File: src/rtl/div_bcd_formatter_if.sv
// -----------------------------------------------------------------------------
// div_bcd_formatter_if
// Bundles the result handshake between the long-division controller and the
// BCD formatter, along with the formatter's display-facing outputs.
//   div_done   : one-cycle pulse, quotient/remainder valid
//   div_error  : one-cycle pulse, divide by zero
//   quotient   : unsigned quotient (SIZE bits)
//   remainder  : unsigned remainder (SIZE bits)
//   busy       : formatter is not idle
//   bcd_valid  : one-cycle pulse, q_bcd/r_bcd hold a new result
//   err_flag   : sticky divide-by-zero indication
//   q_bcd      : packed BCD quotient, digit 0 in [3:0]
//   r_bcd      : packed BCD remainder, digit 0 in [3:0]
// Modports: master = divider/display side, slave = formatter.
// -----------------------------------------------------------------------------
interface div_bcd_formatter_if #(
    parameter int SIZE   = 8,
    parameter int DIGITS = 3
);
    logic                  div_done;
    logic                  div_error;
    logic [SIZE-1:0]       quotient;
    logic [SIZE-1:0]       remainder;
    logic                  busy;
    logic                  bcd_valid;
    logic                  err_flag;
    logic [4*DIGITS-1:0]   q_bcd;
    logic [4*DIGITS-1:0]   r_bcd;

    modport master (
        output div_done, div_error, quotient, remainder,
        input  busy, bcd_valid, err_flag, q_bcd, r_bcd
    );

    modport slave (
        input  div_done, div_error, quotient, remainder,
        output busy, bcd_valid, err_flag, q_bcd, r_bcd
    );
endinterface

File: src/rtl/div_bcd_formatter.sv
// -----------------------------------------------------------------------------
// div_bcd_formatter
// Captures the divider's quotient and remainder on div_done and converts both
// to packed BCD with a sequential double-dabble (one bit per clock). A
// divide-by-zero pulse clears the displayed values and raises a sticky flag
// that is cleared by the next successful conversion.
// Ports:
//   clk   : system clock, rising edge
//   reset : asynchronous, active-high; returns to IDLE and clears all state
//   bus   : div_bcd_formatter_if.slave (handshake inputs, BCD/status outputs)
// -----------------------------------------------------------------------------
module div_bcd_formatter #(
    parameter int SIZE   = 8,
    parameter int DIGITS = 3
) (
    input  logic               clk,
    input  logic               reset,
    div_bcd_formatter_if.slave bus
);

    localparam int W  = 4 * DIGITS;       // BCD accumulator width
    localparam int SW = W + SIZE;         // {accumulator, binary} shift width
    localparam int CW = $clog2(SIZE + 1); // shift counter width

    typedef enum logic [1:0] {
        IDLE    = 2'd0,
        CONVERT = 2'd1,
        DONE    = 2'd2
    } state_t;

    state_t          state_r;
    state_t          state_nx_s;
    logic [SW-1:0]   q_sr_r;       // quotient: {BCD accumulator, binary}
    logic [SW-1:0]   r_sr_r;       // remainder: {BCD accumulator, binary}
    logic [SW-1:0]   q_step_s;
    logic [SW-1:0]   r_step_s;
    logic [CW-1:0]   cnt_r;
    logic [W-1:0]    q_bcd_r;
    logic [W-1:0]    r_bcd_r;
    logic            err_r;
    logic            busy_r;
    logic            valid_r;

    // Add 3 to every BCD digit that is 5 or more; digits never carry into
    // each other because a digit of at most 9 becomes at most 12.
    function automatic logic [W-1:0] add3_digits(input logic [W-1:0] acc);
        logic [W-1:0] res;
        logic [3:0]   d;
        res = {W{1'b0}};
        for (int i = 0; i < DIGITS; i++) begin
            d = acc[4*i +: 4];
            if (d >= 4'd5) begin
                res[4*i +: 4] = d + 4'd3;
            end else begin
                res[4*i +: 4] = d;
            end
        end
        return res;
    endfunction

    // One double-dabble step for both values: adjust digits, then shift left
    // so the binary MSB enters accumulator bit 0.
    always_comb begin
        q_step_s = {add3_digits(q_sr_r[SW-1:SIZE]), q_sr_r[SIZE-1:0]} << 1'b1;
        r_step_s = {add3_digits(r_sr_r[SW-1:SIZE]), r_sr_r[SIZE-1:0]} << 1'b1;
    end

    // Next-state logic; an error pulse in IDLE takes priority over div_done.
    always_comb begin
        state_nx_s = state_r;
        case (state_r)
            IDLE: begin
                if (bus.div_error) begin
                    state_nx_s = IDLE;
                end else if (bus.div_done) begin
                    state_nx_s = CONVERT;
                end else begin
                    state_nx_s = IDLE;
                end
            end
            CONVERT: begin
                if (cnt_r == CW'(1)) begin
                    state_nx_s = DONE;
                end else begin
                    state_nx_s = CONVERT;
                end
            end
            DONE:    state_nx_s = IDLE;
            default: state_nx_s = IDLE;
        endcase
    end

    // State register.
    always_ff @(posedge clk or posedge reset) begin
        if (reset) begin
            state_r <= IDLE;
        end else begin
            state_r <= state_nx_s;
        end
    end

    // Status outputs registered from the next state so they track the state
    // register exactly, without a decode path on the output.
    always_ff @(posedge clk or posedge reset) begin
        if (reset) begin
            busy_r  <= 1'b0;
            valid_r <= 1'b0;
        end else begin
            busy_r  <= (state_nx_s != IDLE);
            valid_r <= (state_nx_s == DONE);
        end
    end

    // Capture, conversion datapath and result/flag registers.
    always_ff @(posedge clk or posedge reset) begin
        if (reset) begin
            q_sr_r  <= {SW{1'b0}};
            r_sr_r  <= {SW{1'b0}};
            cnt_r   <= {CW{1'b0}};
            q_bcd_r <= {W{1'b0}};
            r_bcd_r <= {W{1'b0}};
            err_r   <= 1'b0;
        end else begin
            case (state_r)
                IDLE: begin
                    if (bus.div_error) begin
                        err_r   <= 1'b1;
                        q_bcd_r <= {W{1'b0}};
                        r_bcd_r <= {W{1'b0}};
                    end else if (bus.div_done) begin
                        q_sr_r <= {{W{1'b0}}, bus.quotient};
                        r_sr_r <= {{W{1'b0}}, bus.remainder};
                        cnt_r  <= CW'(SIZE);
                    end
                end
                CONVERT: begin
                    q_sr_r <= q_step_s;
                    r_sr_r <= r_step_s;
                    cnt_r  <= cnt_r - CW'(1);
                    // Last shift: publish the post-shift accumulators.
                    if (cnt_r == CW'(1)) begin
                        q_bcd_r <= q_step_s[SW-1:SIZE];
                        r_bcd_r <= r_step_s[SW-1:SIZE];
                        err_r   <= 1'b0;
                    end
                end
                DONE: begin
                    cnt_r <= cnt_r;
                end
                default: begin
                    cnt_r <= {CW{1'b0}};
                end
            endcase
        end
    end

    assign bus.busy      = busy_r;
    assign bus.bcd_valid = valid_r;
    assign bus.err_flag  = err_r;
    assign bus.q_bcd     = q_bcd_r;
    assign bus.r_bcd     = r_bcd_r;

endmodule
File: src/flat_wrapper.sv
// flat-port wrapper written by rule: the top's interface ports become plain ports
module div_bcd_formatter_flat 
#(
    parameter int SIZE   = 8,
    parameter int DIGITS = 3
)
  (clk, reset, bus_div_done, bus_div_error, bus_quotient, bus_remainder, bus_busy, bus_bcd_valid, bus_err_flag, bus_q_bcd, bus_r_bcd);
  div_bcd_formatter_if #(.SIZE(SIZE), .DIGITS(DIGITS)) bus_i ();
  input  logic clk;
  input  logic reset;
  input wire logic [$bits(bus_i.div_done)-1:0] bus_div_done;
  input wire logic [$bits(bus_i.div_error)-1:0] bus_div_error;
  input wire logic [$bits(bus_i.quotient)-1:0] bus_quotient;
  input wire logic [$bits(bus_i.remainder)-1:0] bus_remainder;
  output wire logic [$bits(bus_i.busy)-1:0] bus_busy;
  output wire logic [$bits(bus_i.bcd_valid)-1:0] bus_bcd_valid;
  output wire logic [$bits(bus_i.err_flag)-1:0] bus_err_flag;
  output wire logic [$bits(bus_i.q_bcd)-1:0] bus_q_bcd;
  output wire logic [$bits(bus_i.r_bcd)-1:0] bus_r_bcd;
  assign bus_i.div_done = bus_div_done;
  assign bus_i.div_error = bus_div_error;
  assign bus_i.quotient = bus_quotient;
  assign bus_i.remainder = bus_remainder;
  assign bus_busy = bus_i.busy;
  assign bus_bcd_valid = bus_i.bcd_valid;
  assign bus_err_flag = bus_i.err_flag;
  assign bus_q_bcd = bus_i.q_bcd;
  assign bus_r_bcd = bus_i.r_bcd;
  div_bcd_formatter #(.SIZE(SIZE), .DIGITS(DIGITS)) u_core (.clk(clk), .reset(reset), .bus(bus_i));
endmodule
File: config.mk
export PLATFORM = ihp-sg13g2
export DESIGN_NAME = div_bcd_formatter_flat
export DESIGN_NICKNAME = d
export VERILOG_FILES = /design/src/rtl/div_bcd_formatter_if.sv /design/src/rtl/div_bcd_formatter.sv /design/src/flat_wrapper.sv
export SDC_FILE = /design/constraint.sdc
export NUM_CORES = 1
export LEC_CHECK = 0
export ABC_AREA = 1
export BUFFER_PORTS_ARGS = -buffer_cell sg13g2_buf_2
export CORE_AREA = 18 18 154 157
export DETAILED_ROUTE_END_ITERATION = 10
export DIE_AREA = 0 0 172 175
export PLACE_DENSITY = 0.57
export SYNTH_ARGS = -nofsm -noshare
export SYNTH_HDL_FRONTEND = slang
export SYNTH_SLANG_ARGS = --single-unit
File: constraint.sdc
create_clock -name clk -period 2.5 [get_ports clk]
set_input_delay 0.5 -clock clk [delete_from_list [all_inputs] [get_ports clk]]
set_output_delay 0.5 -clock clk [all_outputs]
set_load 0.02 [all_outputs]
# Yosys cells after proc, flatten, opt, wreduce, memory -nomap -nowiden
# Index checks and enable logic that the tools add are counted.
[word_totals] output_inout_bits=27 in_bits=20 wordCells=64 regBits=73
[classes] n_addsub=7 mux=27 n_lt_le_gt_ge=6 bitwise=1 n_reduce_logical=6 eq_ne=8
[op_table] cell="$mux W20" n=4
[op_table] cell="$pmux W20 S2" n=2
[op_table] cell="$pmux W12 S2" n=2
[op_table] cell="$mux W12" n=3
[op_table] cell="$ge A4 B3 Y1 const B" n=6
[op_table] cell="$mux W4" n=6
[op_table] cell="$add A4 B2 Y4 const B" n=4
[op_table] cell="$pmux W4 S3" n=1
[op_table] cell="$reduce_and A3 Y1" n=3
[op_table] cell="$add A3 B2 Y3 const B" n=2
[op_table] cell="$mux W3" n=2
[op_table] cell="$ne A2 B2 Y1 const B" n=3
[op_table] cell="$eq A2 B2 Y1 const B" n=2
[op_table] cell="$eq A4 B1 Y1 const B" n=1
[op_table] cell="$mux W2" n=2
[op_table] cell="$pmux W2 S2" n=1
[op_table] cell="$reduce_bool A2 Y1" n=2
[op_table] cell="$sub A4 B1 Y4 const B" n=1
[op_table] cell="$mux W1" n=3
[op_table] cell="$eq A2 B1 Y1 const B" n=1
[op_table] cell="$logic_not A2 Y1" n=1
[op_table] cell="$ne A2 B1 Y1 const B" n=1
[op_table] cell="$pmux W1 S2" n=1
[op_table] cell="$not A1 Y1" n=1

# Logic depth before layout (Yosys ltp)
# Gate-level depths: netlist of the first run.
[logic_depth] depth_word=4 depth_mapped=9

# Worst setup path before layout of the first run
# Ideal clock, no wire load.
[synth_path] path_type="in2reg" start="input bus_div_error" end="register u_core.q_sr_r[5]" arrival_time_ns=0.984 setup_slack_ns=1.378 path_buffers=1 setup_ns=0.138 cell_stages=5 required_time_ns=2.362 path_cell_list="nand3b_1 nand2_1 buf_2 nor2_1 a221oi_1"
[synth_between] elab_chain_cells=2
[synth_rtl] element="from (decl)" line="flat_wrapper.sv:12" source="input wire logic [$bits(bus_i.div_error)-1:0] bus_div_error;"
[synth_rtl] element="$ne A2 B2 Y1 (no line)"
[synth_rtl] element="$reduce_and A3 Y1 (no line)"
[synth_rtl] element="to (signal assigned)" line="div_bcd_formatter.sv:117" source="q_sr_r <= {SW{1'b0}};"
[synth_rtl] element="to (signal assigned)" line="div_bcd_formatter.sv:131" source="q_sr_r <= {{W{1'b0}}, bus.quotient};"
[synth_rtl] element="to (signal assigned)" line="div_bcd_formatter.sv:137" source="q_sr_r <= q_step_s;"
[synth_rtl] element="to (decl)" line="div_bcd_formatter.sv:33" source="logic [SW-1:0] q_sr_r;"
# No other way between the ends.
# A chain may end at the register's enable or synchronous reset.

# Final worst setup path of the first run
[layout_path] start="register u_core.state_r[0]" end="register u_core.q_sr_r[19]"
[layout_between] elab_chain_cells=3 word_cells_on_any_way=7 classes_between="3 x eq/ne; 1 x mux; 3 x reduce/logical"
[layout_rtl] element="from (decl)" line="div_bcd_formatter.sv:31" source="state_t state_r;"
[layout_rtl] element="from (signal assigned)" line="div_bcd_formatter.sv:98" source="state_r <= state_nx_s;"
[layout_rtl] element="$logic_not A2 Y1 / $eq A2 B1 Y1 (equally long branches)" line="div_bcd_formatter.sv:124" source="case (state_r)"
[layout_rtl] element="$ne A2 B2 Y1 (no line) / $reduce_bool A2 Y1 (equally long branches)"
[layout_rtl] element="$reduce_and A3 Y1 (no line)"
# Parallel ways exist; a longest one is shown, timed or not.

==> results.toml, run 1 <==
[run_status]
status = "finished with violations"
violations = "max-fanout violations"

[placement]
preCtsSetupSlack_ns = 0.8268
hpwl_um = 8004
gp_congestion = 0.4953
portBuffers = 46
place_area_sq_mm = 0.006479
dp.cells = 435

[clock_tree]
clock_latency_ns = 0.33
clock-sinks = 72
cts_setup_buffers = 0
clk_pin_slew_worst_paths_ns = 0.03
cts_buffer_depth = 2
cts_resized = 0
hold_buffers = 0
cts_buffers = 17
cts-root-buf = "buf_4"
cts.htree.levels = 4
cts_tree = "built"

[grt]
global_route.overflow_total = 0
grt_max_degree = 17
grt_pass1_wl_um = 17250
grt_pass1_vias = 2814
antenna_found_initial = 0
track_usage_pct = 5.032

[floorplan]
core-area_sq_mm = 0.01842
nWellTaps = 0
start_util_pct = 32.29
die-area_sq_mm = 0.03010
std_cell_rows = 36
die_h_um = 175
die_w_um = 172
io_pins = 47

[worst_setup_path]
cp_top_family = "buffers and inverters"
r2r_slack_ns = 0.99
critPathKind = "flip-flop to flip-flop"
cp_slowest_cell = "dfrbpq_1"
crit_chain = "inv_1, nor2_2, buf_1, inv_2, nand2_1, buf_2, buf_2, buf_1, o21ai_1"
crit_arrival_ns = 1.71
end_kind = "flip-flop"
crit_path_max_incr_delay_ns = 0.19
crit_path_max_fanout = 8
startpoint_type = "flip-flop"
cp_num_buf_inv = 6
crit_required_ns = 2.70

[synthesis]
yosys.area_share.simple_pct = 22.91
yosysWarnings = 1
synth-xor-area-share_pct = 1.708
syn_inst = 372
synth-seq-area-share_pct = 59.30
synthMuxAreaShare_pct = 0
syn_avg_cell_area_sq_um = 15.99
syn-cell-area_sq_mm = 0.005948
ys_types = 19
ys_ff_latch = 72
synth_comb_area_leader = "simple AND/OR/NAND/NOR gates"
syn_nets = 392
synth_compound_area_share_pct = 9.945

[timing]
post-route-min-period_ns = 1.507
finalSetupTns_ns = 0
hold_viol = 0
slew_violations = 0
finalWorstSetupSlack_ns = 0.9926
setup_viol = 0
grt_setup_unrepaired = "false"
worstMarginPinSlew_ns = 0.2448
drv_fanout = 1
period_share_pct = 60.30
fin_skew_ns = 0.003882
relSlewSlack_pct = 90.24
max_freq_mhz = 663.4

[detailed_routing]
drt-initial-drc-count = 130
route.detailed.drc = 0
detail-route-antenna-nets = 0
num_vias = 2657
routed_via_density = 5.776
first_pass_iters = 4
wl_um = 10450
wl_per_cell_um = 22.72

[job]
max_cap_violations = 0

[final_layout]
layout_common_cells = "dfrbpq_1 (72), nand2_1 (70), inv_1 (51)"
final_cell_count_no_fill = 460
final_nets = 474
area_delta_synth_final_pct = 16.26
mostFrequentLayoutCell = "dfrbpq_1"
design_area_sq_mm = 0.006915
n_antenna_cell = 0
drive_gt1_share_pct = 15.22

[worst_hold_path]
worstHoldPathType = "flip-flop to flip-flop"

[power]
vdd_ir_drop_max_v = 0.009511
power.density_mw_per_mm2 = 689.5
p_leak_nw = 743.3
## Yosys cell counts
cell type	n	area share, %
a21o_1	1	0.21
a21oi_1	23	3.5
a221oi_1	3	0.73
buf_1	7	0.85
buf_2	8	1.2
dfrbpq_1	72	59
inv_1	43	3.9
inv_2	1	0.12
nand2_1	70	8.5
nand2_2	1	0.18
nand2b_1	1	0.15
nand3_1	23	3.5
nand3b_1	3	0.64
nor2_1	49	6.0
nor2_2	1	0.18
nor3_1	22	3.4
nor4_2	1	0.37
o21ai_1	36	5.5
xnor2_1	7	1.7
## area by class of cell
type	count	area [sq um]
fillers	1221	11510
flip-flops and latches	72	3527
multi-input cells	241	2056
repair buffers	78	655.0
clock buffers	17	391.9
inverters	44	241.3
clock inverters	8	43.55
## path summary, 6_finish.rpt
kind	from	end	depth (start not counted)
hold / removal	u_core.bus.r_bcd[10]	u_core.bus.r_bcd[10]	2
max in group asynchronous	reset	u_core.q_sr_r[8]	4
setup reg to reg	u_core.state_r[0]	u_core.q_sr_r[19]	9
hold reg to reg	u_core.bus.r_bcd[10]	u_core.bus.r_bcd[10]	2
setup / recovery	u_core.state_r[0]	u_core.q_sr_r[19]	9
min in group asynchronous	reset	u_core.bus.err_flag	2
## report_power, final
part           switching (W)  internal, W  total (W)
logic               0.000949     0.000528    0.00148
registers           0.000172      0.00232    0.00249
clock network       0.000310     0.000491   0.000801
## routing by layer
layer | vias to the layer above | wire [um] | GRT usage, %
Metal5 | - | 0 | 0
Metal4 | 0 | 149 | 0
Metal3 | 24 | 4997 | 8.478
Metal2 | 1203 | 5302 | 11.95
Metal1 | 1430 | - | -
## cell families (layout without fill, tap and decap cells)
group | Yosys count | in the layout
buf+inv | 59 | 147
flops | 72 | 72
compound gates | 63 | 63
simple gates | 171 | 171
xor+xnor | 7 | 7
## stage by stage
stage / hold slack (ns) / power [W] / util [%]
2_1_floorplan: 0.2664 / 0.003518 / -
3_3_place_gp: 0.2820 / 0.003962 / 35.18
3_5_place_dp: 0.2833 / 0.004000 / 35.18
4_1_cts: 0.2952 / 0.004817 / 37.54
5_1_grt: 0.3081 / 0.005103 / 37.54
6_report: 0.2913 / 0.004768 / 37.54
## worst min-delay path, stage by stage, from the launching register on
cell and delay (ns):
dfrbpq_1 0.18, nand2_1 0.04, nand2_1 0.04
## flip-flops by register name, summed over array words and instances, names as in the netlist
| signal | count |
|---|---|
| u_core.bus.busy | 1 |
| u_core.bus.err_flag | 1 |
| u_core.bus.q_bcd | 12 |
| u_core.bus.r_bcd | 12 |
| u_core.cnt_r | 4 |
| u_core.q_sr_r | 20 |
| u_core.r_sr_r | 20 |
| u_core.state_r | 2 |
(Power assumes the default switching activity.)
==> run 2: changes to the inputs <==
Settings changed: ABC_AREA 1 to 0, CORE_AREA 18 18 154 157 to 18 18 155 158, DIE_AREA 0 0 172 175 to 0 0 173 176, PLACE_DENSITY 0.57 to 0.59.
Clock period 2.5 ns to 1.26 ns, I/O delays scaled along.
==> results.toml, run 2 <==
[clock_tree]
cts_buffer_depth = 2
cts.htree.levels = 4
cts_resized = 0
cts_buffers = 17
hold_buffers = 0
cts-root-buf = "buf_4"
cts_setup_buffers = 0
clk_pin_slew_worst_paths_ns = 0.03
cts_tree = "built"
clock_latency_ns = 0.34
clock-sinks = 72

[synthesis]
yosysMostFrequentCell = "dfrbpq_1"
ys_types = 24
syn-cell-area_sq_mm = 0.006046
syn_nets = 328
synth_area_leader_cell = "dfrbpq_1"
syn_inst = 308
syn_avg_cell_area_sq_um = 19.63
yosysWarnings = 1
synth-seq-area-share_pct = 58.35
netlist.area_leader.share_pct = 58.35
synth_area_leaders = "dfrbpq_1 (58%), mux2_1 (12%), o21ai_1 (5.4%)"
synth_ff_type = "dfrbpq_1"
ys_ff_latch = 72
yosys-top-cells-count = "dfrbpq_1 (72), mux2_1 (40), o21ai_1 (36)"

[final_layout]
layout_common_cells = "dfrbpq_1 (72), buf_2 (55), mux2_1 (40)"
final_nets = 413
design_area_sq_mm = 0.007036
fill_cells = 1165
mostFrequentLayoutCell = "dfrbpq_1"
drive_gt1_share_pct = 19.80
n_antenna_cell = 0
fin_util_pct = 37.93
area_delta_synth_final_pct = 16.39
reg_top3 = "u_core.q_sr_r (20), u_core.r_sr_r (20)"

[timing]
setup_viol = 0
max_freq_mhz = 881.8
finalSetupTns_ns = 0
relSlewSlack_pct = 89.81
drv_fanout = 1
grt_setup_unrepaired = "false"
worstMarginPinSlew_ns = 0.2554
period_share_pct = 90.01
hold_viol = 0
fin_skew_ns = 0.003326
slew_violations = 0
post-route-min-period_ns = 1.134

[job]
max_cap_violations = 0

[grt]
track_usage_pct = 4.773
global_route.overflow_total = 0
grt_pass1_vias = 2595
antenna_found_initial = 0
grt_pass1_wl_um = 16370
grt_max_degree = 17

[worst_hold_path]
worstHoldPathType = "input port to flip-flop"

[detailed_routing]
routed_via_density = 6.078
first_pass_iters = 4
route.detailed.drc = 0
route.metal3.wl_um = 4941
wl_um = 10100
detail-route-antenna-nets = 0
drt-initial-drc-count = 134
num_vias = 2425
wl_metal4_um = 131
wl_per_cell_um = 25.31
wl_metal2_um = 5025

[floorplan]
io_pins = 47
start_util_pct = 32.59
die-area_sq_mm = 0.03045
core-area_sq_mm = 0.01855
die_h_um = 176
std_cell_rows = 36
nWellTaps = 0
die_w_um = 173

[worst_setup_path]
crit_arrival_ns = 0.88
critPathKind = "flip-flop to output pin"
worst_r2r_endpoint = "u_core.bus.r_bcd[2]"
crit_required_ns = 1.01
worstRegToRegCells = 6
r2r_slack_ns = 0.16
startpoint_type = "flip-flop"
crit_path_max_fanout = 7
timing.rr.start = "u_core.state_r[0]"
critPathCapture = "bus_bcd_valid"
end_kind = "output pin"
startpoint = "u_core.state_r[1]"

[power]
power.density_mw_per_mm2 = 1244
total_power_w = 0.008750
p_leak_nw = 757.8
vdd_ir_drop_max_v = 0.01010

[placement]
hpwl_um = 7762
gp_congestion = 0.5008
place_area_sq_mm = 0.006601
portBuffers = 46

[run_status]
violations = "max-fanout violations"
status = "finished with violations"
[run 2: cell count changes after synthesis, moves of 6 or more]
cell	previous run	this run
nand2_1	70	22
mux2_1	0	40
inv_1	43	9
nor2_1	49	22
nor3_1	22	3
a21o_1	1	14
nand3_1	23	13
buf_2	8	0
a22oi_1	0	7
nand2b_1	1	8
xnor2_1	7	0
nor2b_1	0	6
or2_1	0	6
[run 2: worst min path at each step]
| stage | cells past startpoint | slack, ns | end | startpoint |
|---|---|---|---|---|
| 5_1_grt | 3 | 0.08 | u_core.r_sr_r[0] | bus_remainder[0] |
| 3_5_place_dp | 2 | 0.28 | u_core.bus.q_bcd[9] | u_core.bus.q_bcd[9] |
| 3_3_place_gp | 2 | 0.28 | u_core.bus.r_bcd[10] | u_core.bus.r_bcd[10] |
| 2_1_floorplan | 2 | 0.28 | u_core.q_sr_r[17] | u_core.q_sr_r[17] |
| 6_report | 3 | 0.09 | u_core.r_sr_r[0] | bus_remainder[0] |
| 4_1_cts | 3 | 0.08 | u_core.r_sr_r[0] | bus_remainder[0] |
[run 2: cells by family after synthesis]
group	share of synthesized area, %
and+or+nand+nor	12.10
AOI/OAI and AO/OA	13.05
DFF	58.35
muxes	12.01
buffers and inverters	3.542
xor gates and xnor gates	0.9604
[run 2: power breakdown]
group,switching [W],total [W],internal (W)
Sequential,0.000432,0.00477,0.00434
Clock,0.000613,0.00159,0.000975
Combinational,0.00122,0.00239,0.00117
Total,0.00227,0.00875,0.00648
[run 2: critical path, stage by stage, from the launching register on]
cell	delay, ns
dfrbpq_1	0.27
buf_1	0.15
buf_2	0.12
[run 2: stage by stage]
step           setup WS, ns  hold WS, ns  cells
4_1_cts              0.1195      0.08319    399
6_report             0.1259      0.09145    399
2_1_floorplan        0.1613       0.2836    308
5_1_grt             0.06101      0.07614    399
3_3_place_gp         0.1219       0.2777    374
3_5_place_dp        0.08277       0.2788    374
[run 2: cell type report]
class / instances / area [sq um] / share of cell area [%]
Sequential cell: 72 / 3527 / 50.13
Multi-Input combinational cell: 212 / 2304 / 32.75
Timing Repair Buffer: 81 / 718.5 / 10.21
Clock buffer: 17 / 391.9 / 5.570
Inverter: 9 / 50.80 / 0.7220
Clock inverter: 8 / 43.55 / 0.6189
[run 2: per-layer routing]
metal / share of wire [%] / track usage [%]
Metal5: 0 / 0
Metal4: 1.3 / 0
Metal3: 49 / 8.185
Metal2: 50 / 11.27
